This run uses the IHP SG13G2 PDK with a modified .lib file. The gates' delay, capacitance and power values were changed, so the results differ from those of the original IHP SG13G2. The other PDK files (.lef, .gds, wire RC) are unchanged.

### config.mk
export PLATFORM = ihp-sg13g2
export DESIGN_NAME = triad_frame_collector
export DESIGN_NICKNAME = d
export VERILOG_FILES = /design/src/rtl/triad_frame_collector.sv
export SDC_FILE = /design/constraint.sdc
export NUM_CORES = 1
export LEC_CHECK = 0
export ABC_AREA = 1
export BUFFER_PORTS_ARGS = -buffer_cell sg13g2_buf_2
export CAP_MARGIN = 10
export CORE_UTILIZATION = 42
export CTS_BUF_LIST = sg13g2_buf_4
export DETAILED_ROUTE_END_ITERATION = 7
export GPL_TIMING_DRIVEN = 0
export LIB_FILES = /design/modified/sg13g2_stdcell_typ_1p20V_25C.lib
export SETUP_SLACK_MARGIN = 0.2
export SLEW_MARGIN = 30
export SYNTH_ARGS = -nofsm -noshare
export SYNTH_HDL_FRONTEND = slang
export SYNTH_SLANG_ARGS = --single-unit
### constraint.sdc
create_clock -name clk_72MHz -period 1.53 [get_ports clk_72MHz]
set_clock_uncertainty 0.2 [all_clocks]
set_input_delay 0.0765 -clock clk_72MHz [delete_from_list [all_inputs] [get_ports clk_72MHz]]
set_output_delay 0.0765 -clock clk_72MHz [all_outputs]
set_load 0.02 [all_outputs]
### src/rtl/triad_frame_collector.sv
// Triad frame collector: captures N pulse ids plus polynomial on each id_ready rising edge,
// queues them in a frame FIFO and presents them over valid/ack. Optional macro: TRIAD_FRAME_TS_EN.
module triad_frame_collector #(
  parameter int N_CHANNELS = 3,
  parameter int ID_WIDTH   = 17,
  parameter int FIFO_DEPTH = 4,
  parameter int TS_WIDTH   = 24,
`ifdef TRIAD_FRAME_TS_EN
  localparam int FRAME_W   = (N_CHANNELS + 1) * ID_WIDTH + TS_WIDTH,
`else
  localparam int FRAME_W   = (N_CHANNELS + 1) * ID_WIDTH,
`endif
  localparam int LVL_W     = $clog2(FIFO_DEPTH) + 1
) (
  input  logic                           clk_72MHz,
  input  logic                           reset,
  input  logic [N_CHANNELS*ID_WIDTH-1:0] pulse_id,
  input  logic [ID_WIDTH-1:0]            polynomial,
  input  logic                           id_ready,
  input  logic [TS_WIDTH-1:0]            sys_ts,
  output logic [FRAME_W-1:0]             frame_data,
  output logic                           frame_valid,
  input  logic                           frame_ack,
  output logic [LVL_W-1:0]               fifo_level,
  output logic [7:0]                     drop_count,
  output logic                           reset_identifier
);

  localparam int PTR_W = $clog2(FIFO_DEPTH);

  // Handshake: frame_valid/frame_data hold the FIFO head; a cycle with
  // frame_valid=1 and frame_ack=1 pops it. frame_ack with frame_valid=0 is ignored.
  typedef enum logic {
    ST_EMPTY   = 1'b0,
    ST_PRESENT = 1'b1
  } state_t;

  state_t               state_q, state_d;
  logic                 id_ready_q, id_ready_d;
  logic                 cap_valid_q, cap_valid_d;
  logic [FRAME_W-1:0]   cap_frame_q, cap_frame_d;
  logic [PTR_W-1:0]     wr_ptr_q, wr_ptr_d;
  logic [PTR_W-1:0]     rd_ptr_q, rd_ptr_d;
  logic [LVL_W-1:0]     level_q, level_d;
  logic [7:0]           drop_q, drop_d;
  logic [FRAME_W-1:0]   mem_q [FIFO_DEPTH];

  logic                 capture;
  logic [FRAME_W-1:0]   new_frame;
  logic                 full;
  logic                 pop;
  logic                 push;
  logic                 drop;

`ifdef TRIAD_FRAME_TS_EN
  assign new_frame = {sys_ts, pulse_id, polynomial};
`else
  logic unused_sys_ts;
  assign unused_sys_ts = ^sys_ts;
  assign new_frame     = {pulse_id, polynomial};
`endif

  // Edge detection and one-cycle capture stage feeding the FIFO write.
  always_comb begin
    capture     = id_ready & ~id_ready_q;
    id_ready_d  = id_ready;
    cap_valid_d = capture;
    cap_frame_d = capture ? new_frame : cap_frame_q;
  end

  always_comb begin
    full     = (level_q == LVL_W'(FIFO_DEPTH));
    pop      = (state_q == ST_PRESENT) && frame_ack;
    push     = cap_valid_q && (!full || pop);
    drop     = cap_valid_q && full && !pop;
    wr_ptr_d = push ? wr_ptr_q + PTR_W'(1) : wr_ptr_q;
    rd_ptr_d = pop  ? rd_ptr_q + PTR_W'(1) : rd_ptr_q;
    level_d  = level_q + LVL_W'(push) - LVL_W'(pop);
    drop_d   = (drop && drop_q != 8'hFF) ? drop_q + 8'd1 : drop_q;
  end

  // Next state looks at the post-update level so a push into an empty FIFO
  // is presented on the very next cycle and a refilled FIFO never bubbles.
  always_comb begin
    state_d     = state_q;
    frame_valid = 1'b0;
    case (state_q)
      ST_EMPTY: begin
        if (level_d != '0) state_d = ST_PRESENT;
      end
      ST_PRESENT: begin
        frame_valid = 1'b1;
        if (level_d == '0) state_d = ST_EMPTY;
      end
      default: state_d = ST_EMPTY;
    endcase
  end

  assign frame_data       = frame_valid ? mem_q[rd_ptr_q] : '0;
  assign fifo_level       = level_q;
  assign drop_count       = drop_q;
  assign reset_identifier = cap_valid_q;

  // The edge register resets high so an id_ready held across reset must
  // first be seen low before it can produce a capture.
  always_ff @(posedge clk_72MHz) begin
    if (reset) begin
      state_q     <= ST_EMPTY;
      id_ready_q  <= 1'b1;
      cap_valid_q <= 1'b0;
      cap_frame_q <= '0;
      wr_ptr_q    <= '0;
      rd_ptr_q    <= '0;
      level_q     <= '0;
      drop_q      <= '0;
    end else begin
      state_q     <= state_d;
      id_ready_q  <= id_ready_d;
      cap_valid_q <= cap_valid_d;
      cap_frame_q <= cap_frame_d;
      wr_ptr_q    <= wr_ptr_d;
      rd_ptr_q    <= rd_ptr_d;
      level_q     <= level_d;
      drop_q      <= drop_d;
    end
  end

  always_ff @(posedge clk_72MHz) begin
    if (push) mem_q[wr_ptr_q] <= cap_frame_q;
  end

endmodule
### ihp-sg13g2_excerpts/config.mk
# Some lines of ihp-sg13g2/config.mk
# A value set with ?= is a default, which the design's own settings replace.
export DONT_USE_CELLS += \
sg13g2_lgcp_1 \
sg13g2_sighold \
sg13g2_slgcp_1 \
sg13g2_dfrbp_2
export IO_PLACER_V ?= Metal2
export IO_PLACER_H ?= Metal3
export MIN_ROUTING_LAYER    ?= Metal2
export MAX_ROUTING_LAYER    ?= Metal5
### ihp-sg13g2_excerpts/tech.lef
# Some lines of ihp-sg13g2/lef/sg13g2_tech.lef
LAYER Metal2
  TYPE ROUTING ;
  DIRECTION VERTICAL ;
  PITCH 0.48 ;
  WIDTH 0.20 ;
END Metal2
LAYER Metal3
  TYPE ROUTING ;
  DIRECTION HORIZONTAL ;
  PITCH 0.42 ;
  WIDTH 0.20 ;
END Metal3
LAYER Metal4
  TYPE ROUTING ;
  DIRECTION VERTICAL ;
  PITCH 0.48 ;
  WIDTH 0.20 ;
END Metal4
LAYER Metal5
  TYPE ROUTING ;
  DIRECTION HORIZONTAL ;
  PITCH 0.42 ;
  WIDTH 0.20 ;
END Metal5
# Some lines of ihp-sg13g2/lef/sg13g2_stdcell.lef
SITE CoreSite
  CLASS CORE ;
  SIZE 0.48 BY 3.78 ;
END CoreSite
### ihp-sg13g2_excerpts/setRC.tcl
# Some lines of ihp-sg13g2/setRC.tcl
# Resistance in kohm and capacitance in pF, per um of wire. Final timing uses extracted values instead.
set_layer_rc -layer Metal2 -resistance 2.53519E-03 -capacitance 1.69121E-04
set_layer_rc -layer Metal3 -resistance 1.54329E-03 -capacitance 1.82832E-04
set_layer_rc -layer Metal4 -resistance 6.31424E-04 -capacitance 1.66454E-04
set_layer_rc -layer Metal5 -resistance 6.84051E-04 -capacitance 8.57431E-05
set_wire_rc -signal -resistance 2.07259E-03 -capacitance 1.73072E-04
set_wire_rc -clock -resistance 2.48603E-03 -capacitance 1.44812E-04
### ihp-sg13g2_excerpts/modified/cells.lib
/* Modified .lib (not the original IHP SG13G2 values) */
/* Excerpt of the modified library that the flow read. Cells: for some kinds of gate, the type with
   the most total area after synthesis (run 1). Some cells of the worst setup path after layout (run
   1) are included. Delay tables are given for some arcs of that path, cut to the rows and columns
   near its slews and loads. Where several tables fit an arc's edges, the slowest sets its delay;
   tables that set no delay on this path are left out. The other tables are samples, cut to their
   first index points. Other cells, attributes and tables are omitted. */
/* /design/modified/sg13g2_stdcell_typ_1p20V_25C.lib (modified) */
library (sg13g2_stdcell_typ_1p20V_25C) {
  delay_model : table_lookup;
  capacitive_load_unit (1,pf);
  leakage_power_unit : "1pW";
  time_unit : "1ns";
  voltage_unit : "1V";
  nom_voltage : 1.2;
  power_lut_template (POWER_7x7ds1) {
    variable_1 : input_transition_time;
    variable_2 : total_output_net_capacitance;
  }
  lu_table_template (TIMING_DELAY_7x7ds1) {
    variable_1 : input_net_transition;
    variable_2 : total_output_net_capacitance;
  }
  power_lut_template (passive_POWER_7x1ds1) {
    variable_1 : input_transition_time;
  }
  cell (sg13g2_a21oi_1) {
    area : 9.072;
    cell_leakage_power : 82.4234;
    pin (Y) {
      direction : "output";
      function : "!((A1*A2)+B1)";
      internal_power () {
        related_pin : "B1";
        rise_power (POWER_7x7ds1) {
          index_1 ("0.0186, 0.0966");
          index_2 ("0.001, 0.0234, 0.039");
          values ( \
            "0.00238116, 0.00285625, 0.00281243", \
            "0.00231805, 0.00259201, 0.00264301" \
          );
        }
      }
    }
    pin (A1) {
      direction : "input";
      capacitance : 0.00313448;
      rise_capacitance : 0.00310536;
      fall_capacitance : 0.0031636;
    }
    pin (A2) {
      direction : "input";
      capacitance : 0.00317147;
      rise_capacitance : 0.00321965;
      fall_capacitance : 0.00312329;
    }
    pin (B1) {
      direction : "input";
      capacitance : 0.00299342;
      rise_capacitance : 0.00306675;
      fall_capacitance : 0.0029201;
    }
  }
  cell (sg13g2_a21oi_2) {
    area : 14.5152;
    pin (Y) {
      direction : "output";
      function : "!((A1*A2)+B1)";
      timing () {
        related_pin : "A1";
        timing_sense : negative_unate;
        timing_type : combinational;
        cell_fall (TIMING_DELAY_7x7ds1) {
          index_1 ("0.0186, 0.0966");
          index_2 ("0.001, 0.0468");
          values ( \
            "0.0256271, 0.0948766", \
            "0.045244, 0.124719" \
          );
        }
      }
      timing () {
        related_pin : "B1";
        timing_sense : negative_unate;
        timing_type : combinational;
        when : "(A1 * !A2)";
        cell_rise (TIMING_DELAY_7x7ds1) {
          index_1 ("0.0186, 0.0966");
          index_2 ("0.001, 0.0468");
          values ( \
            "0.0285414, 0.125811", \
            "0.0468986, 0.150828" \
          );
        }
      }
    }
    pin (A1) {
      direction : "input";
      capacitance : 0.00604556;
      rise_capacitance : 0.00598843;
      fall_capacitance : 0.00610268;
    }
    pin (A2) {
      direction : "input";
      capacitance : 0.00632349;
      rise_capacitance : 0.00641821;
      fall_capacitance : 0.00622877;
    }
    pin (B1) {
      direction : "input";
      capacitance : 0.00586571;
      rise_capacitance : 0.00601292;
      fall_capacitance : 0.0057185;
    }
  }
  cell (sg13g2_and3_1) {
    area : 12.7008;
    cell_leakage_power : 93.8637;
    pin (X) {
      direction : "output";
      function : "(A*B*C)";
      timing () {
        related_pin : "A";
        timing_sense : positive_unate;
        timing_type : combinational;
        cell_rise (TIMING_DELAY_7x7ds1) {
          index_1 ("0.0186, 0.0966, 0.174");
          index_2 ("0.001, 0.0234");
          values ( \
            "0.0997894, 0.183714", \
            "0.135087, 0.219578", \
            "0.160782, 0.246977" \
          );
        }
      }
    }
    pin (A) {
      direction : "input";
      capacitance : 0.00258643;
      rise_capacitance : 0.00257917;
      fall_capacitance : 0.00259369;
    }
    pin (B) {
      direction : "input";
      capacitance : 0.0025647;
      rise_capacitance : 0.00260766;
      fall_capacitance : 0.00252174;
    }
    pin (C) {
      direction : "input";
      capacitance : 0.00257293;
      rise_capacitance : 0.00262814;
      fall_capacitance : 0.00251772;
    }
  }
  cell (sg13g2_buf_2) {
    area : 9.072;
    pin (X) {
      direction : "output";
      function : "A";
      timing () {
        related_pin : "A";
        timing_sense : positive_unate;
        timing_type : combinational;
        cell_rise (TIMING_DELAY_7x7ds1) {
          index_1 ("0.0186, 0.0966, 0.174, 0.3294");
          index_2 ("0.001, 0.0468");
          values ( \
            "0.0577503, 0.129988", \
            "0.0963137, 0.169665", \
            "0.121265, 0.196142", \
            "0.157376, 0.236609" \
          );
        }
      }
    }
    pin (A) {
      direction : "input";
      capacitance : 0.00280261;
      rise_capacitance : 0.00284941;
      fall_capacitance : 0.00275581;
    }
  }
  cell (sg13g2_buf_8) {
    area : 23.5872;
    cell_leakage_power : 353.272;
    pin (X) {
      direction : "output";
      function : "A";
    }
    pin (A) {
      direction : "input";
      capacitance : 0.00916538;
      rise_capacitance : 0.00931847;
      fall_capacitance : 0.00901231;
    }
  }
  cell (sg13g2_dfrbpq_1) {
    area : 48.9888;
    cell_leakage_power : 439.044;
    pin (Q) {
      direction : "output";
      function : "IQ";
    }
    pin (CLK) {
      direction : "input";
      capacitance : 0.00384986;
      rise_capacitance : 0.0041274;
      fall_capacitance : 0.00352605;
      internal_power () {
        rise_power (passive_POWER_7x1ds1) {
          index_1 ("0.0186, 0.0966, 0.174");
          values ( \
            "0.0082851, 0.00799537, 0.00801517" \
          );
        }
      }
    }
    pin (D) {
      direction : "input";
      capacitance : 0.00197327;
      rise_capacitance : 0.00195925;
      fall_capacitance : 0.00198731;
    }
    pin (RESET_B) {
      direction : "input";
      capacitance : 0.00707046;
      rise_capacitance : 0.00708426;
      fall_capacitance : 0.00705895;
    }
    ff (IQ,IQN) {
      clear : "RESET_B'";
      clocked_on : "CLK";
      next_state : "D";
    }
  }
  cell (sg13g2_dfrbpq_2) {
    area : 50.8032;
    pin (Q) {
      direction : "output";
      function : "IQ";
      timing () {
        related_pin : "CLK";
        timing_sense : non_unate;
        timing_type : rising_edge;
        cell_rise (TIMING_DELAY_7x7ds1) {
          index_1 ("0.0186, 0.0966");
          index_2 ("0.001, 0.0468");
          values ( \
            "0.15743, 0.22489", \
            "0.192726, 0.260178" \
          );
        }
      }
    }
    pin (CLK) {
      direction : "input";
      capacitance : 0.00386289;
      rise_capacitance : 0.00414091;
      fall_capacitance : 0.00353854;
    }
    pin (D) {
      direction : "input";
      capacitance : 0.00197836;
      rise_capacitance : 0.00196453;
      fall_capacitance : 0.0019922;
    }
    pin (RESET_B) {
      direction : "input";
      capacitance : 0.0071317;
      rise_capacitance : 0.0071461;
      fall_capacitance : 0.00711971;
    }
    ff (IQ,IQN) {
      clear : "RESET_B'";
      clocked_on : "CLK";
      next_state : "D";
    }
  }
  cell (sg13g2_inv_1) {
    area : 5.4432;
    cell_leakage_power : 45.9923;
    pin (Y) {
      direction : "output";
      function : "!(A)";
    }
    pin (A) {
      direction : "input";
      capacitance : 0.00286745;
      rise_capacitance : 0.0029192;
      fall_capacitance : 0.00281571;
    }
  }
  cell (sg13g2_inv_4) {
    area : 10.8864;
    pin (Y) {
      direction : "output";
      function : "!(A)";
      timing () {
        related_pin : "A";
        timing_sense : negative_unate;
        timing_type : combinational;
        cell_rise (TIMING_DELAY_7x7ds1) {
          index_1 ("0.0186, 0.0966");
          index_2 ("0.001, 0.0936, 0.156");
          values ( \
            "0.0195507, 0.0987592, 0.149545", \
            "0.0363472, 0.148384, 0.201135" \
          );
        }
      }
    }
    pin (A) {
      direction : "input";
      capacitance : 0.0112211;
      rise_capacitance : 0.0114223;
      fall_capacitance : 0.0110198;
    }
  }
  cell (sg13g2_nand2_1) {
    area : 7.2576;
    cell_leakage_power : 44.6851;
    pin (Y) {
      direction : "output";
      function : "!(A*B)";
    }
    pin (A) {
      direction : "input";
      capacitance : 0.0043289;
      rise_capacitance : 0.00439146;
      fall_capacitance : 0.00426633;
    }
    pin (B) {
      direction : "input";
      capacitance : 0.00446718;
      rise_capacitance : 0.00464405;
      fall_capacitance : 0.0042903;
    }
  }
  cell (sg13g2_nand2_2) {
    area : 10.8864;
    pin (Y) {
      direction : "output";
      function : "!(A*B)";
      timing () {
        related_pin : "A";
        timing_sense : negative_unate;
        timing_type : combinational;
        cell_fall (TIMING_DELAY_7x7ds1) {
          index_1 ("0.0186, 0.0966");
          index_2 ("0.001, 0.0468");
          values ( \
            "0.0249831, 0.115638", \
            "0.0437978, 0.152897" \
          );
        }
      }
    }
    pin (A) {
      direction : "input";
      capacitance : 0.00838743;
      rise_capacitance : 0.00852633;
      fall_capacitance : 0.00824854;
    }
    pin (B) {
      direction : "input";
      capacitance : 0.0085697;
      rise_capacitance : 0.00892847;
      fall_capacitance : 0.00821093;
    }
  }
  cell (sg13g2_nor2_1) {
    area : 7.2576;
    cell_leakage_power : 59.7049;
    pin (Y) {
      direction : "output";
      function : "!(A+B)";
      internal_power () {
        related_pin : "B";
        rise_power (POWER_7x7ds1) {
          index_1 ("0.0186, 0.0966");
          index_2 ("0.001, 0.0234");
          values ( \
            "0.00178203, 0.00211535", \
            "0.00171549, 0.00191327" \
          );
        }
      }
    }
    pin (A) {
      direction : "input";
      capacitance : 0.0031319;
      rise_capacitance : 0.00310255;
      fall_capacitance : 0.00316126;
    }
    pin (B) {
      direction : "input";
      capacitance : 0.00300663;
      rise_capacitance : 0.00308255;
      fall_capacitance : 0.0029307;
    }
  }
  cell (sg13g2_nor3_2) {
    area : 16.3296;
    pin (Y) {
      direction : "output";
      function : "!(A+B+C)";
      timing () {
        related_pin : "A";
        timing_sense : negative_unate;
        timing_type : combinational;
        cell_rise (TIMING_DELAY_7x7ds1) {
          index_1 ("0.0186, 0.0966");
          index_2 ("0.001, 0.0468");
          values ( \
            "0.0642348, 0.252552", \
            "0.0872992, 0.277721" \
          );
        }
      }
    }
    pin (A) {
      direction : "input";
      capacitance : 0.00593248;
      rise_capacitance : 0.00586473;
      fall_capacitance : 0.00600023;
    }
    pin (B) {
      direction : "input";
      capacitance : 0.00592435;
      rise_capacitance : 0.00592265;
      fall_capacitance : 0.00592604;
    }
    pin (C) {
      direction : "input";
      capacitance : 0.00573901;
      rise_capacitance : 0.00591544;
      fall_capacitance : 0.00556256;
    }
  }
  cell (sg13g2_o21ai_1) {
    area : 9.072;
    cell_leakage_power : 115.242;
    pin (Y) {
      direction : "output";
      function : "!((A1+A2)*B1)";
      timing () {
        related_pin : "A1";
        timing_sense : negative_unate;
        timing_type : combinational;
        cell_rise (TIMING_DELAY_7x7ds1) {
          index_1 ("0.0186, 0.0966");
          index_2 ("0.001, 0.0234");
          values ( \
            "0.0447838, 0.14983", \
            "0.0638834, 0.171541" \
          );
        }
      }
    }
    pin (A1) {
      direction : "input";
      capacitance : 0.00461902;
      rise_capacitance : 0.00474593;
      fall_capacitance : 0.00449212;
    }
    pin (A2) {
      direction : "input";
      capacitance : 0.00457662;
      rise_capacitance : 0.00483273;
      fall_capacitance : 0.00432051;
    }
    pin (B1) {
      direction : "input";
      capacitance : 0.00439719;
      rise_capacitance : 0.00452048;
      fall_capacitance : 0.00427391;
    }
  }
  cell (sg13g2_tiehi) {
    area : 7.2576;
    cell_leakage_power : 35.4203;
    pin (L_HI) {
      direction : "output";
      function : "1";
    }
  }
  cell (sg13g2_xnor2_1) {
    area : 14.5152;
    cell_leakage_power : 83.7498;
    pin (Y) {
      direction : "output";
      function : "!(A^B)";
      timing () {
        related_pin : "A";
        timing_sense : non_unate;
        timing_type : combinational;
        cell_rise (TIMING_DELAY_7x7ds1) {
          index_1 ("0.0186, 0.0966, 0.174");
          index_2 ("0.001, 0.0234");
          values ( \
            "0.0402531, 0.137947", \
            "0.060634, 0.161751", \
            "0.0732949, 0.182312" \
          );
        }
      }
    }
    pin (A) {
      direction : "input";
      capacitance : 0.00668993;
      rise_capacitance : 0.00672943;
      fall_capacitance : 0.00665043;
    }
    pin (B) {
      direction : "input";
      capacitance : 0.00605509;
      rise_capacitance : 0.00608044;
      fall_capacitance : 0.00602974;
    }
  }
}
The following results are with the modified .lib, not the original.
* Yosys cells after proc, flatten, opt, wreduce, memory -nomap -nowiden
Memory sizes are Yosys's and may differ from the RTL's. A register that Yosys moved wholly into a read port is not among the register bits. Cells that the tools add are included.
Cells by class: shift operators 0, reductions and logical operators 10, equality and inequality tests 2, $mul 0, add/subtract/negate cells 5, div/mod/pow operators 0, mux-type cells 9, magnitude comparators 0, bitwise logic cells 3
Operators with widths (number):
- $mux W68 | 1
- $add A8 B1 Y8 const B | 1
- $ne A8 B8 Y1 const B | 1
- $logic_and A1 B1 Y1 | 5
- $mux W1 | 5
- $add A2 B1 Y2 const B | 2
- $mux W2 | 2
- $add A3 B1 Y3 | 1
- $eq A3 B3 Y1 const B | 1
- $logic_not A3 Y1 | 1
- $reduce_bool A3 Y1 | 1
- $sub A3 B1 Y3 | 1
- $logic_not A1 Y1 | 2
- $not A1 Y1 | 2
- $pmux W1 S2 | 1
- $and A1 B1 Y1 | 1
- $logic_or A1 B1 Y1 | 1
Storage, ports and cells: output and inout port bits 81, register bits 86, memories kept 1, latch bits 0, memory bits (writable) 272, memory bits (read-only) 0
Memories:
- mem_q | words 4, width 68, read ports 1, clocked after Yosys merged registers in 1, wr ports 1, RTL line 46 | logic [FRAME_W-1:0] mem_q [FIFO_DEPTH];

* Longest topological paths before layout
Gate-level depths: netlist (run 1).
depth in word-level cells 9, mapped depth 10, gate-level depth less buffers 8

* Worst setup path after synthesis (run 1)
No wires, ideal clock.
path kind flip-flop to flip-flop, start reg state_q, end mem mem_q[2][27] (netlist bit), path buffers 3, path slack 250 ps, clock period less this slack 1280 ps, stages on the path, launching flop included 11, data arrival time 966 ps, data required time 1216 ps, library setup time 114 ps, cell sequence dfrbpq_1 > nand2_2 > inv_4 > nor2_2 > nor2_2 > nand2b_2 > nor2_1 > buf_4 > buf_8 > buf_8 > a21oi_1
Between the ends: word-level cells in the longest chain between the ends 5
RTL lines:
- start, declared | RTL line 38 | state_t state_q, state_d;
- start signal, assigned | RTL line 117 | state_q <= state_d;
- $logic_and A1 B1 Y1 | RTL line 73 | pop = (state_q == ST_PRESENT) && frame_ack;
- $logic_or A1 B1 Y1 | RTL line 74 | push = cap_valid_q && (!full || pop);
- $logic_and A1 B1 Y1 | RTL line 74
- $mux W1 | RTL line 129 | if (push) mem_q[wr_ptr_q] <= cap_frame_q;
- $mux W1 (implied by the code) | RTL line 129
- end, declared | RTL line 46
Every way passes these cells.

* Worst setup path in the final report (run 1)
start reg state_q, end reg state_q
Between the ends: word-level cells in the longest chain between the ends 8, elaborated cells between the ends (all ways) 11, those cells by class add/sub: 2; mux: 3; bitwise: 1; reduce/logical: 5
RTL lines:
- $logic_and A1 B1 Y1 | RTL line 73
- $logic_or A1 B1 Y1 | RTL line 74
- $logic_and A1 B1 Y1 | RTL line 74
- $add A3 B1 Y3 | RTL line 78 | level_d = level_q + LVL_W'(push) - LVL_W'(pop);
- $sub A3 B1 Y3 | RTL line 78
- $logic_not A3 Y1 or $reduce_bool A3 Y1 (tied branches) | RTL line 93, 89
- $mux W1 (on tied branches) | RTL line 93, 89
- $pmux W1 S2 (*) | RTL line 87 | case (state_q)
Every way passes the cells marked *; elsewhere a longest branch is shown, timed or not. A chain may end at the register's enable or synchronous reset.

* Use of the excerpt's cells after synthesis (run 1)
Cells by type:
- dfrbpq_1 | number 360, area 17636.0 um^2
- a21oi_1 | number 558, area 5062.2 um^2
- nor2_1 | number 290, area 2104.7 um^2
- o21ai_1 | number 212, area 1923.3 um^2
- inv_1 | number 221, area 1202.9 um^2
- buf_8 | number 28, area 660.4 um^2
- buf_2 | number 29, area 263.1 um^2
- nand2_1 | number 12, area 87.1 um^2
- xnor2_1 | number 5, area 72.6 um^2
- nand2_2 | number 3, area 32.7 um^2
- nor3_2 | number 2, area 32.7 um^2
- a21oi_2 | number 1, area 14.5 um^2
- and3_1 | number 1, area 12.7 um^2
- inv_4 | number 1, area 10.9 um^2
- tiehi | number 1, area 7.3 um^2
- types not in the excerpt (11) | number 98, area 854.6 um^2
- total | number 1822, area 29977.5 um^2

* Slew, load and delay along the final worst setup path (run 1)
With extracted wires. A load is pins plus wire; the timer also models wire resistance, so a delay can differ from the table's value at that load.
Start of the path: path kind flip-flop to flip-flop, launch clock arrival 0.4791 ns
Arcs:
- dfrbpq_2 | timing arc CLK->Q, edges rise->rise, wire delay to the input 0.0000 ns, input transition 0.0502 ns, fanout 3, load 0.0306 pF, arc delay 0.2150 ns
- nand2_2 | timing arc A->Y, edges rise->fall, wire delay to the input 0.0004 ns, input transition 0.0686 ns, fanout 2, load 0.0170 pF, arc delay 0.0728 ns
- inv_4 | timing arc A->Y, edges fall->rise, wire delay to the input 0.0002 ns, input transition 0.0608 ns, fanout 2, load 0.0093 pF, arc delay 0.0373 ns
- buf_1 | timing arc A->X, edges rise->rise, wire delay to the input 0.0000 ns, input transition 0.0285 ns, fanout 1, load 0.0038 pF, arc delay 0.0638 ns
- buf_1 | timing arc A->X, edges rise->rise, wire delay to the input 0.0000 ns, input transition 0.0261 ns, fanout 1, load 0.0066 pF, arc delay 0.0715 ns
- buf_1 | timing arc A->X, edges rise->rise, wire delay to the input 0.0001 ns, input transition 0.0372 ns, fanout 1, load 0.0035 pF, arc delay 0.0668 ns
- buf_1 | timing arc A->X, edges rise->rise, wire delay to the input 0.0000 ns, input transition 0.0254 ns, fanout 1, load 0.0035 pF, arc delay 0.0618 ns
- buf_1 | timing arc A->X, edges rise->rise, wire delay to the input 0.0000 ns, input transition 0.0251 ns, fanout 1, load 0.0049 pF, arc delay 0.0659 ns
- buf_1 | timing arc A->X, edges rise->rise, wire delay to the input 0.0000 ns, input transition 0.0305 ns, fanout 1, load 0.0035 pF, arc delay 0.0640 ns
- buf_1 | timing arc A->X, edges rise->rise, wire delay to the input 0.0000 ns, input transition 0.0252 ns, fanout 1, load 0.0034 pF, arc delay 0.0614 ns
- buf_1 | timing arc A->X, edges rise->rise, wire delay to the input 0.0000 ns, input transition 0.0247 ns, fanout 1, load 0.0058 pF, arc delay 0.0683 ns
- buf_1 | timing arc A->X, edges rise->rise, wire delay to the input 0.0001 ns, input transition 0.0338 ns, fanout 1, load 0.0059 pF, arc delay 0.0727 ns
- buf_2 | timing arc A->X, edges rise->rise, wire delay to the input 0.0001 ns, input transition 0.0346 ns, fanout 2, load 0.0180 pF, arc delay 0.0925 ns
- a21oi_2 | timing arc B1->Y, edges rise->fall, wire delay to the input 0.0002 ns, input transition 0.0485 ns, fanout 2, load 0.0122 pF, arc delay 0.0306 ns
- nor3_2 | timing arc A->Y, edges fall->rise, wire delay to the input 0.0002 ns, input transition 0.0415 ns, fanout 5, load 0.0254 pF, arc delay 0.1712 ns
- buf_2 | timing arc A->X, edges rise->rise, wire delay to the input 0.0004 ns, input transition 0.1734 ns, fanout 1, load 0.0084 pF, arc delay 0.1332 ns
- nor2_2 | timing arc B->Y, edges rise->fall, wire delay to the input 0.0001 ns, input transition 0.0363 ns, fanout 1, load 0.0075 pF, arc delay 0.0308 ns
- a21oi_2 | timing arc B1->Y, edges fall->rise, wire delay to the input 0.0001 ns, input transition 0.0397 ns, fanout 1, load 0.0082 pF, arc delay 0.0492 ns
- a21oi_2 | timing arc A1->Y, edges rise->fall, wire delay to the input 0.0001 ns, input transition 0.0452 ns, fanout 1, load 0.0040 pF, arc delay 0.0371 ns
At the end point: data arrival time 1.9471 ns, data required time 1.7034 ns, path slack -0.2437 ns

The following results are with the modified .lib, not the original.
==> results of run 1 <==
-- sequential cells by signal, summed over array words and instances, names as in the netlist, named ones only --
signal and flops:
cap_frame_q 68, drop_count 8, fifo_level 3, id_ready_q 1, mem_q 272, rd_ptr_q 2
reset_identifier 1, state_q 1, wr_ptr_q 2
-- cell usage after synthesis (all sizes together) --
| master | instances | area share, % |
|---|---|---|
| xor2 | 2 | 0.097 |
| inv | 222 | 4.0 |
| nor3 | 6 | 0.23 |
| o21ai | 212 | 6.4 |
| nand3 | 2 | 0.061 |
| a21oi | 559 | 17 |
| nor2 | 295 | 7.2 |
| nor4 | 1 | 0.036 |
| buf | 137 | 5.3 |
| tiehi | 1 | 0.024 |
| xnor2 | 5 | 0.24 |
| and3 | 1 | 0.042 |
| dfrbpq | 360 | 59 |
| nor2b | 2 | 0.073 |
| nand2 | 15 | 0.40 |
| nand2b | 2 | 0.079 |
-- timing repair --
action	4_1_cts	5_1_grt
hold endpoints to repair	91	15
gates resized for setup	513	387
cloned	0	0
endpoints found under the setup margin	404	419
pin swaps	53	61
setup buffers	40	46
-- worst max-delay path: cells and delay by family, from the launching register on --
kind	cells	cell delay (ps)
buf+inv	12	850
flops	1	220
compound gates	3	120
simple gates	3	270
-- cells in the final DEF (no fill, tap or decap), types with 6 or more instances in the layout --
cell | Yosys | routed
a21oi_1 | 558 | 398
tiehi | 1 | 360
dfrbpq_1 | 360 | 354
nor2_1 | 290 | 237
inv_1 | 221 | 215
o21ai_1 | 212 | 212
a21oi_2 | 1 | 161
buf_4 | 11 | 151
buf_2 | 29 | 150
dlygate4sd3_1 | 0 | 140
buf_8 | 28 | 136
buf_16 | 0 | 119
buf_1 | 69 | 84
nor2_2 | 5 | 58
nand2_1 | 12 | 10
inv_2 | 0 | 8
inv_4 | 1 | 6
dfrbpq_2 | 0 | 6
-- worst max-delay path by stage --
stage | from | end | slack [ps] | cells past startpoint
floorplan | state_q | mem_q[2][27] | 250 | 10
global placement | flop | frame_data[38] | -60 | 7
detailed placement | state_q | mem_q[0][33] | -840 | 13
CTS | flop | frame_data[65] | -260 | 10
global route | flop | frame_data[65] | -360 | 10
finish | state_q | state_q | -240 | 18
-- power by group --
part           switching, mW  internal, mW
Combinational           3.25          3.05
Clock                   3.01          3.15
Sequential             0.415          10.5
Total                   6.67          16.7
-- layer usage --
metal	up-vias	part of all wire, %	GRT usage [%]
Metal1	7951	-	-
Metal2	7679	53	27.0
Metal3	662	41	17.1
Metal4	10	6.3	0.584
Metal5	-	0.13	0
-- final cells by class --
class,instances,area [um2]
buffer,137,3250
clock buffer,131,1900
clock inverter,8,61.7
fill,3145,23400
inverter,222,1250
multi-input combinational,1102,10600
sequential,360,17600
tie,360,2610
timing repair buffer,512,9900
-- logic make-up (layout without fill, tap and decap cells) --
logic type / Yosys count / in the layout
AOI/OAI and AO/OA: 771 / 771
buffers and inverters: 359 / 1010
other: 1 / 360
and+or+nand+nor: 324 / 324
DFF: 360 / 360
xor gates and xnor gates: 7 / 7
==> metrics, run 1 <==
post-place setup slack -838 ps; Pre-antenna DRT Iters 5; initial cell density of the core a little over two fifths; Critical R2R Capture state_q; DR DRC count 0; wire length on Metal2 about 44,000 um; clock root buffer master buf_4; post-route setup slack -244 ps; Setup crit end kind flop; port bufs between 150 and 200; first-pass GRT wire length roughly 120,000 um; Die H just over 300 um; Crit Path Class reg -> reg; PwrDens a little under 500 nW/um2; Tcrit/Tclk final 116%; Via Count ~16,000; die area just over 90,000 um2; fraction of layout cells with a size suffix above 1 28.5%; core area approximately 71,000 um2; synthesized area 30,000 um2; Hold Path Stages 7; CTS Buf Count 89; Reg clk slew, reported paths approximately 50 ps; grt total ovfl 0; via density per instance ~5.8; Worst EP arrival ~2000 ps; Max stage delay on crit path about 220 ps; io pins ~180; Yosys cell types 26; remaining antenna violation count 0; routed wl Metal4 ~5300 um; Die X a little over 300 um; max-slew violations 0; crit-path cells nand2_2, inv_4, buf_1, buf_1, buf_1, buf_1, buf_1, buf_1, buf_1, buf_1, buf_1, buf_2, a21oi_2, nor3_2, buf_2, nor2_2, a21oi_2, a21oi_2; setup TNS -21,290 ps; Worst Hold Path EP fifo_level[2]; Avg WL per Cell a little under 30 um; yosys warns 1; placed instance count ~2,500; n_taps 0; worst path required time ~1700 ps; Final Cell Area approximately 47,000 um2; Worst-Skew Late Latency roughly 500 ps; f_max approximately 560 MHz; failing checks negative hold slack, max-fanout violations, negative setup slack; Metal3 wire length ~34,000 um; mux contribution to synthesized area 0%; sequential-to-total area share from yosys stat approximately 59%; H-tree depth 4; worst slew pin tran 261 ps; Placed Area about 35,000 um2; initial drt markers 1,197; Rel. slew slack 89.6%; area grow syn2layout 57.6%; worst hold start frame_ack; All-Layer GR Usage between 10% and 20%; row count 70; VDD IR max around 9.6 mV; Hold Fails Final Rpt 13; RSZ-0062 raised after global routing true; antenna fix cells 0; Synth Area per Inst roughly 16 um2; max-fanout violation count 1; worst hold slack -162 ps; Crit-path slowest cell dfrbpq_2; Worst Path Max Fanout 5; Total Power Consumption around 23 mW; Final min period between 1500 and 2000 ps; Sinks on Clock Net 360; Util after Layout about two thirds; startpoint types flop; vias in the first global route around 16,000; main combinational cell family by area after synthesis compound AO/OA/AOI/OAI gates; final WL 83,800 um; DP HPWL 54,400 um; Seq cells post-synth 360; simple-gate share of the synthesized area ~8%; RD Place Congestion roughly 0.5; Post-Synthesis Cells 1,822; final std cells w/o fill roughly 2,800; worst reg-to-reg setup slack -240 ps; xor/xnor share of the synthesized area less than 1%; Max Cap Viol 0; setup violators final 246; initial antenna violation count 0; R2R depth 18; run status complete, but fails checks; Leak Pwr 1220 nW; CTS tree done; CTS Hold Bufs 140; Hold Path Class in -> reg; post-synthesis compound-gate area fraction a little under a quarter; Top cell by count, worst path buf_1; largest net degree at the start of global routing 17; Post-layout nets about 2,900; clock buffer depth 3; Crit Reg-Reg Startpoint state_q
Power figures use the tool's default switching activity.
==> run 2: changes to the inputs <==
--- a/config.mk
+++ b/config.mk
@@ -14,4 +14,5 @@
 export GPL_TIMING_DRIVEN = 0
 export LIB_FILES = /design/modified/sg13g2_stdcell_typ_1p20V_25C.lib
+export PLACE_DENSITY = 0.7
 export SETUP_SLACK_MARGIN = 0.2
 export SLEW_MARGIN = 30
==> constraint.sdc (replaced) <==
create_clock -name clk_72MHz -period 1.53 [get_ports clk_72MHz]
set_clock_uncertainty 0.2 [all_clocks]
set_input_delay 0.2295 -clock clk_72MHz [delete_from_list [all_inputs] [get_ports clk_72MHz]]
set_output_delay 0.2295 -clock clk_72MHz [all_outputs]
set_load 0.02 [all_outputs]
The following results are with the modified .lib, not the original.
==> run 2 against run 1 <==
  * The flow still finishes with violations (negative hold slack, max-fanout violations, negative setup slack)
  * Sequential cell count is the same
  * Combinational power down 0.6%
  * Register-to-register slack worse by 50 ps
  * Via count up 2.9%
  * Wire length grew 7.6%
  * Clock-buffer cell count decreased by 2
  * Critical endpoint is now frame_data[41]
==> metrics, run 2 (synthesis gave the netlist of run 1 again) <==
run status complete, but fails checks; failing checks negative hold slack, max-fanout violations, negative setup slack; setup violators final around 390; Top cell by count, worst path buf_16; Hold Path Class in -> reg; VDD IR max roughly 9.7 mV; max-fanout violation count 1; initial drt markers ~1,300; initial cell density of the core 42.5%; first-pass GRT wire length 119,000 um; DR DRC count 0; Post-layout nets between 2,000 and 3,000; commonest cells after routing, fill and taps aside tiehi, dfrbpq_1, a21oi_1; Reg clk slew, reported paths roughly 50 ps; largest net degree at the start of global routing 17; area grow syn2layout 57.1%; f_max approximately 510 MHz; Total Power Consumption 23.4 mW; Critical R2R Capture mem_q[2][43]; io pins about 180; final WL between 90,000 and 100,000 um; core area just over 70,000 um2; Die H between 300 and 400 um; fraction of layout cells with a size suffix above 1 between 30% and 40%; Setup crit end kind output port; routed wl Metal4 about 9000 um; clock buffer depth 3; via density per instance approximately 6; CTS tree done; Util after Layout around two thirds; Worst EP arrival between 1500 and 2000 ps; initial antenna violation count 0; RD Place Congestion 0.496; die area between 90,000 and 100,000 um2; RSZ-0062 raised after global routing true; Crit-path slowest cell dfrbpq_2; Worst Path Max Fanout 8; n_taps 0; remaining antenna violation count 0; R2R depth 18; post-place setup slack -935 ps; Die X 302 um; Hold Fails Final Rpt 1; All-Layer GR Usage between 10% and 20%; worst path required time 1100 ps; Metal3 wire length ~36,000 um; worst reg-to-reg setup slack -290 ps; CTS Hold Bufs 70; Sinks on Clock Net between 300 and 400; worst slew pin tran 306 ps; DP HPWL around 54,000 um; Pre-antenna DRT Iters 5; vias in the first global route approximately 16,000; row count 70; Via Count 16,800; Biggest register mem_q; H-tree depth 4; PwrDens ~500 nW/um2; max-slew violations 0; Max Cap Viol 0; Tcrit/Tclk final 129%; grt total ovfl 0; clock root buffer master buf_4; Crit Reg-Reg Startpoint state_q; Avg WL per Cell 32.6 um; wire length on Metal2 around 46,000 um; post-route setup slack -445 ps; setup TNS -86,070 ps; CTS Buf Count between 80 and 90; startpoint types flop; Crit Path Class reg -> out; Worst-Skew Late Latency around 500 ps; worst hold slack -3.14 ps; commonest non-fill, non-tap cell in the layout tiehi; Rel. slew slack slightly below 90%; Final min period about 2000 ps; Leak Pwr roughly 1300 nW; max reg flops approximately 270; port bufs approximately 150; crit-path cells inv_4, buf_8, buf_16, buf_2, buf_16, buf_16, a21oi_1, o21ai_1, a21oi_2, buf_8; Max stage delay on crit path 210 ps; DR top layer Metal5; antenna fix cells 0; crit path to frame_data[41]
-- run 2: final cells by class --
| type | instances | area [um2] |
|---|---|---|
| Inverter | 222 | 1240 |
| Buffer | 137 | 3430 |
| Clock buffer | 129 | 1870 |
| Sequential cell | 360 | 17600 |
| Tie cell | 360 | 2610 |
| Fill cell | 2996 | 23500 |
| Clock inverter | 7 | 54.4 |
| Multi-Input combinational cell | 1102 | 11200 |
| Timing Repair Buffer | 448 | 9080 |
-- run 2: layer usage --
metal   vias to the layer above  track usage [%]
Metal4                       22            0.948
Metal3                      973             17.2
Metal1                     7836                -
Metal2                     7937             28.4
Metal5                        -                0
-- run 2: worst min path at each step --
| stage | from | end | cells past startpoint |
|---|---|---|---|
| global route | frame_ack | fifo_level[2] | 7 |
| floorplan | mem_q[1][0] | mem_q[1][0] | 2 |
| global placement | mem_q[2][41] | mem_q[2][41] | 2 |
| detailed placement | mem_q[1][62] | mem_q[1][62] | 2 |
| finish | frame_ack | fifo_level[2] | 7 |
| CTS | frame_ack | flop | 6 |
-- run 2: report_power, final --
group          internal, mW  total (mW)  switching (mW)
Clock                  3.10        6.19            3.08
Sequential             10.5        10.9           0.443
Combinational          2.94        6.26            3.32
Total                  16.5        23.4            6.84
-- run 2: timing repair --
item | CTS | global route
resized for setup | 669 | 352
endpoints found under the hold margin | 76 | 4
pin swaps | 56 | 44
gates cloned | 0 | 0
setup buffers | 48 | 44
setup endpoints to repair | 412 | 425
-- run 2: per-stage QoR --
| stage | hold WS [ps] | cell area [um2] | std cells |
|---|---|---|---|
| after floorplan | 56.1 | 32600 | 2181 |
| after global placement | 63.9 | 34000 | 2332 |
| after detailed placement | 66.1 | 34900 | 2467 |
| after CTS | -72.3 | 43700 | 2721 |
| after global routing | -55.0 | 47100 | 2765 |
| final | -3.14 | 47100 | 2765 |
-- run 2: worst max-delay path, delay by kind of cell, from the launching register on --
family | cells | cell delay, ps
buffers and inverters | 7 | 620
AOI/OAI and AO/OA | 3 | 230
DFF | 1 | 210
==> run 3: changes to the inputs <==
Settings changed: SKIP_LAST_GASP set to 1.
The following results are with the modified .lib, not the original.
==> run 3 against run 2 <==
  * The run still ends with negative hold slack, max-fanout violations, negative setup slack unresolved
  * Worst hold slack got worse by 5.1 ps
  * Critical path type unchanged
  * Sequential power barely moved
  * Total power shrank 0.57%
  * Clock power is essentially flat
  * Largest cell class unchanged
  * Largest power group unchanged
  * Critical path depth is the same
==> metrics, run 3 (synthesis gave the netlist of run 1 again) <==
remaining antenna violation count 0; die area 91,300 um2; area grow syn2layout 57.3%; Util after Layout between 60% and 70%; port bufs 151; grt total ovfl 0; initial drt markers roughly 1,300; startpoint types flop; Rel. slew slack 88.7%; worst reg-to-reg setup slack -310 ps; worst hold start frame_ack; Max stage delay on crit path between 200 and 250 ps; Metal3 wire length 35,900 um; Leak Pwr around 1200 nW; Top cell by count, worst path buf_16; Sinks on Clock Net 360; f_max between 500 and 600 MHz; P_sw between 6 and 7 mW; family with the most delay on the worst path buffers and inverters; largest net degree at the start of global routing 17; n_taps 0; core area 70,600 um2; Final min period 1970 ps; Hold Fails Final Rpt 1; io pins 177; DP HPWL around 54,000 um; commonest cells after routing, fill and taps aside tiehi, a21oi_1, dfrbpq_1; setup TNS -76,930 ps; switching portion of total power between 20% and 30%; DR DRC count 0; setup violators final approximately 340; Die X 302 um; Final Cell Area approximately 47,000 um2; row count 70; Worst Path Max Fanout 8; Setup crit end kind output port; worst hold slack -8.28 ps; Via Count 16,600; max-slew violations 0; post-place setup slack -935 ps; Sequential Power Share around 47%; Hold Path Class in -> reg; initial cell density of the core between 40% and 50%; via density per instance ~6; CTS Buf Count 88; max-fanout violation count 1; worst path required time around 1100 ps; Crit-path slowest cell dfrbpq_2; Pre-antenna DRT Iters 5; Buf+Inv Stages, Crit Path 8; Post-layout nets approximately 2,800; R2R depth 18; Total Power Consumption 23.3 mW; Hold Path Stages 7; final WL approximately 89,000 um; Die H between 300 and 400 um; Int Pwr between 15 and 20 mW; wire length on Metal2 between 40,000 and 50,000 um; FILL cells about 3,000; fraction of layout cells with a size suffix above 1 33.4%; Placed Area approximately 35,000 um2; vias in the first global route 15,900; RD Place Congestion 0.496; PwrDens just under 500 nW/um2; Biggest register mem_q; routed wl Metal4 between 7000 and 8000 um; All-Layer GR Usage roughly 11%; max reg flops around 270; Logic pwr share about a quarter; Worst-Skew Late Latency roughly 490 ps; Crit Path Class reg -> out; Worst Hold Path EP fifo_level[2]; clock root buffer master buf_4; Avg WL per Cell around 32 um; clock network power share a little over a quarter; first-pass GRT wire length between 100,000 and 150,000 um; Max Cap Viol 0; initial antenna violation count 0; Critical R2R Capture mem_q[3][36]; clock buffer depth 3; crit-path cells inv_4, buf_8, buf_16, buf_16, buf_1, buf_8, buf_16, o21ai_1, a21oi_1, buf_2; CTS Hold Bufs 70; Tcrit/Tclk final 129%; RSZ-0062 raised after global routing true; failing checks negative hold slack, max-fanout violations, negative setup slack; antenna fix cells 0; Crit Reg-Reg Startpoint state_q; H-tree depth 4; commonest non-fill, non-tap cell in the layout tiehi; post-route setup slack -444 ps; Worst EP arrival 1540 ps; CTS tree done; VDD IR max approximately 11 mV; run status complete, but fails checks; Reg clk slew, reported paths roughly 50 ps; worst slew pin tran around 280 ps
==> run 3: changes by cell type in the layout (fill, tap and decap cells not counted), moves of 2 or more <==
| cell | delta |
|---|---|
| buf_2 | +9 |
| buf_16 | -2 |
| nor2_1 | +2 |
| buf_8 | +5 |
| a21oi_2 | -9 |
| a21oi_1 | +9 |
| buf_4 | +2 |
| nor2_2 | -2 |
| buf_1 | -3 |
==> run 3: layer usage <==
layer | GRT usage, % | up-vias | part of all wire (%)
Metal3 | 17.2 | 858 | 40
Metal1 | - | 7847 | -
Metal5 | 0 | - | 0.039
Metal4 | 0.733 | 8 | 8.4
Metal2 | 27.8 | 7895 | 51
==> run 3: worst max path at each step <==
stage | end | slack [ps] | cells after the start
global placement | frame_data[54] | -240 | 5
floorplan | mem_q[2][27] | 250 | 10
finish | frame_data[35] | -440 | 10
detailed placement | mem_q[0][51] | -940 | 14
CTS | frame_data[58] | -420 | 10
global route | frame_data[35] | -560 | 10
==> run 3: final cells by class <==
| type | count | area, um2 | share of cell area, % |
|---|---|---|---|
| clock inverters | 7 | 54.4 | 0.115 |
| flip-flops and latches | 360 | 17600 | 37.4 |
| clock buffers | 129 | 1870 | 3.97 |
| plain buffers | 137 | 3450 | 7.31 |
| tie cells | 360 | 2610 | 5.54 |
| repair buffers | 459 | 9180 | 19.5 |
| inverters | 222 | 1250 | 2.65 |
| multi-input cells | 1102 | 11100 | 23.5 |
==> run 3: power by group through the flow <==
| stage | clock, mW | combinational, mW | sequential, mW |
|---|---|---|---|
| 2_1_floorplan | 0 | 2.22 | 10.9 |
| 3_3_place_gp | 0 | 3.53 | 11.0 |
| 3_5_place_dp | 0 | 3.80 | 11.0 |
| 4_1_cts | 6.02 | 5.40 | 10.9 |
| 5_1_grt | 6.54 | 6.57 | 11.0 |
| 6_report | 6.16 | 6.16 | 10.9 |
==> run 3: timing repair <==
action | 4_1_cts | 5_1_grt
setup buffers | 48 | 55
endpoints found under the hold margin | 77 | 4
pin swaps | 53 | 56
endpoints found under the setup margin | 412 | 429
gates resized for setup | 602 | 434
==> run 3: metrics by stage <==
step | hold slack [ps] | std cells
final | -8.28 | 2776
after global routing | -56.0 | 2776
after CTS | -72.3 | 2721
after detailed placement | 66.1 | 2467
after global placement | 63.9 | 2332
after floorplan | 56.1 | 2181
==> run 3: worst min-delay path, stage by stage <==
cell     delay [ps]
buf_2            70
nand2_2          40
buf_1           100
nor4_1           40
a21oi_1          40
xnor2_1          80
nor2_1           30
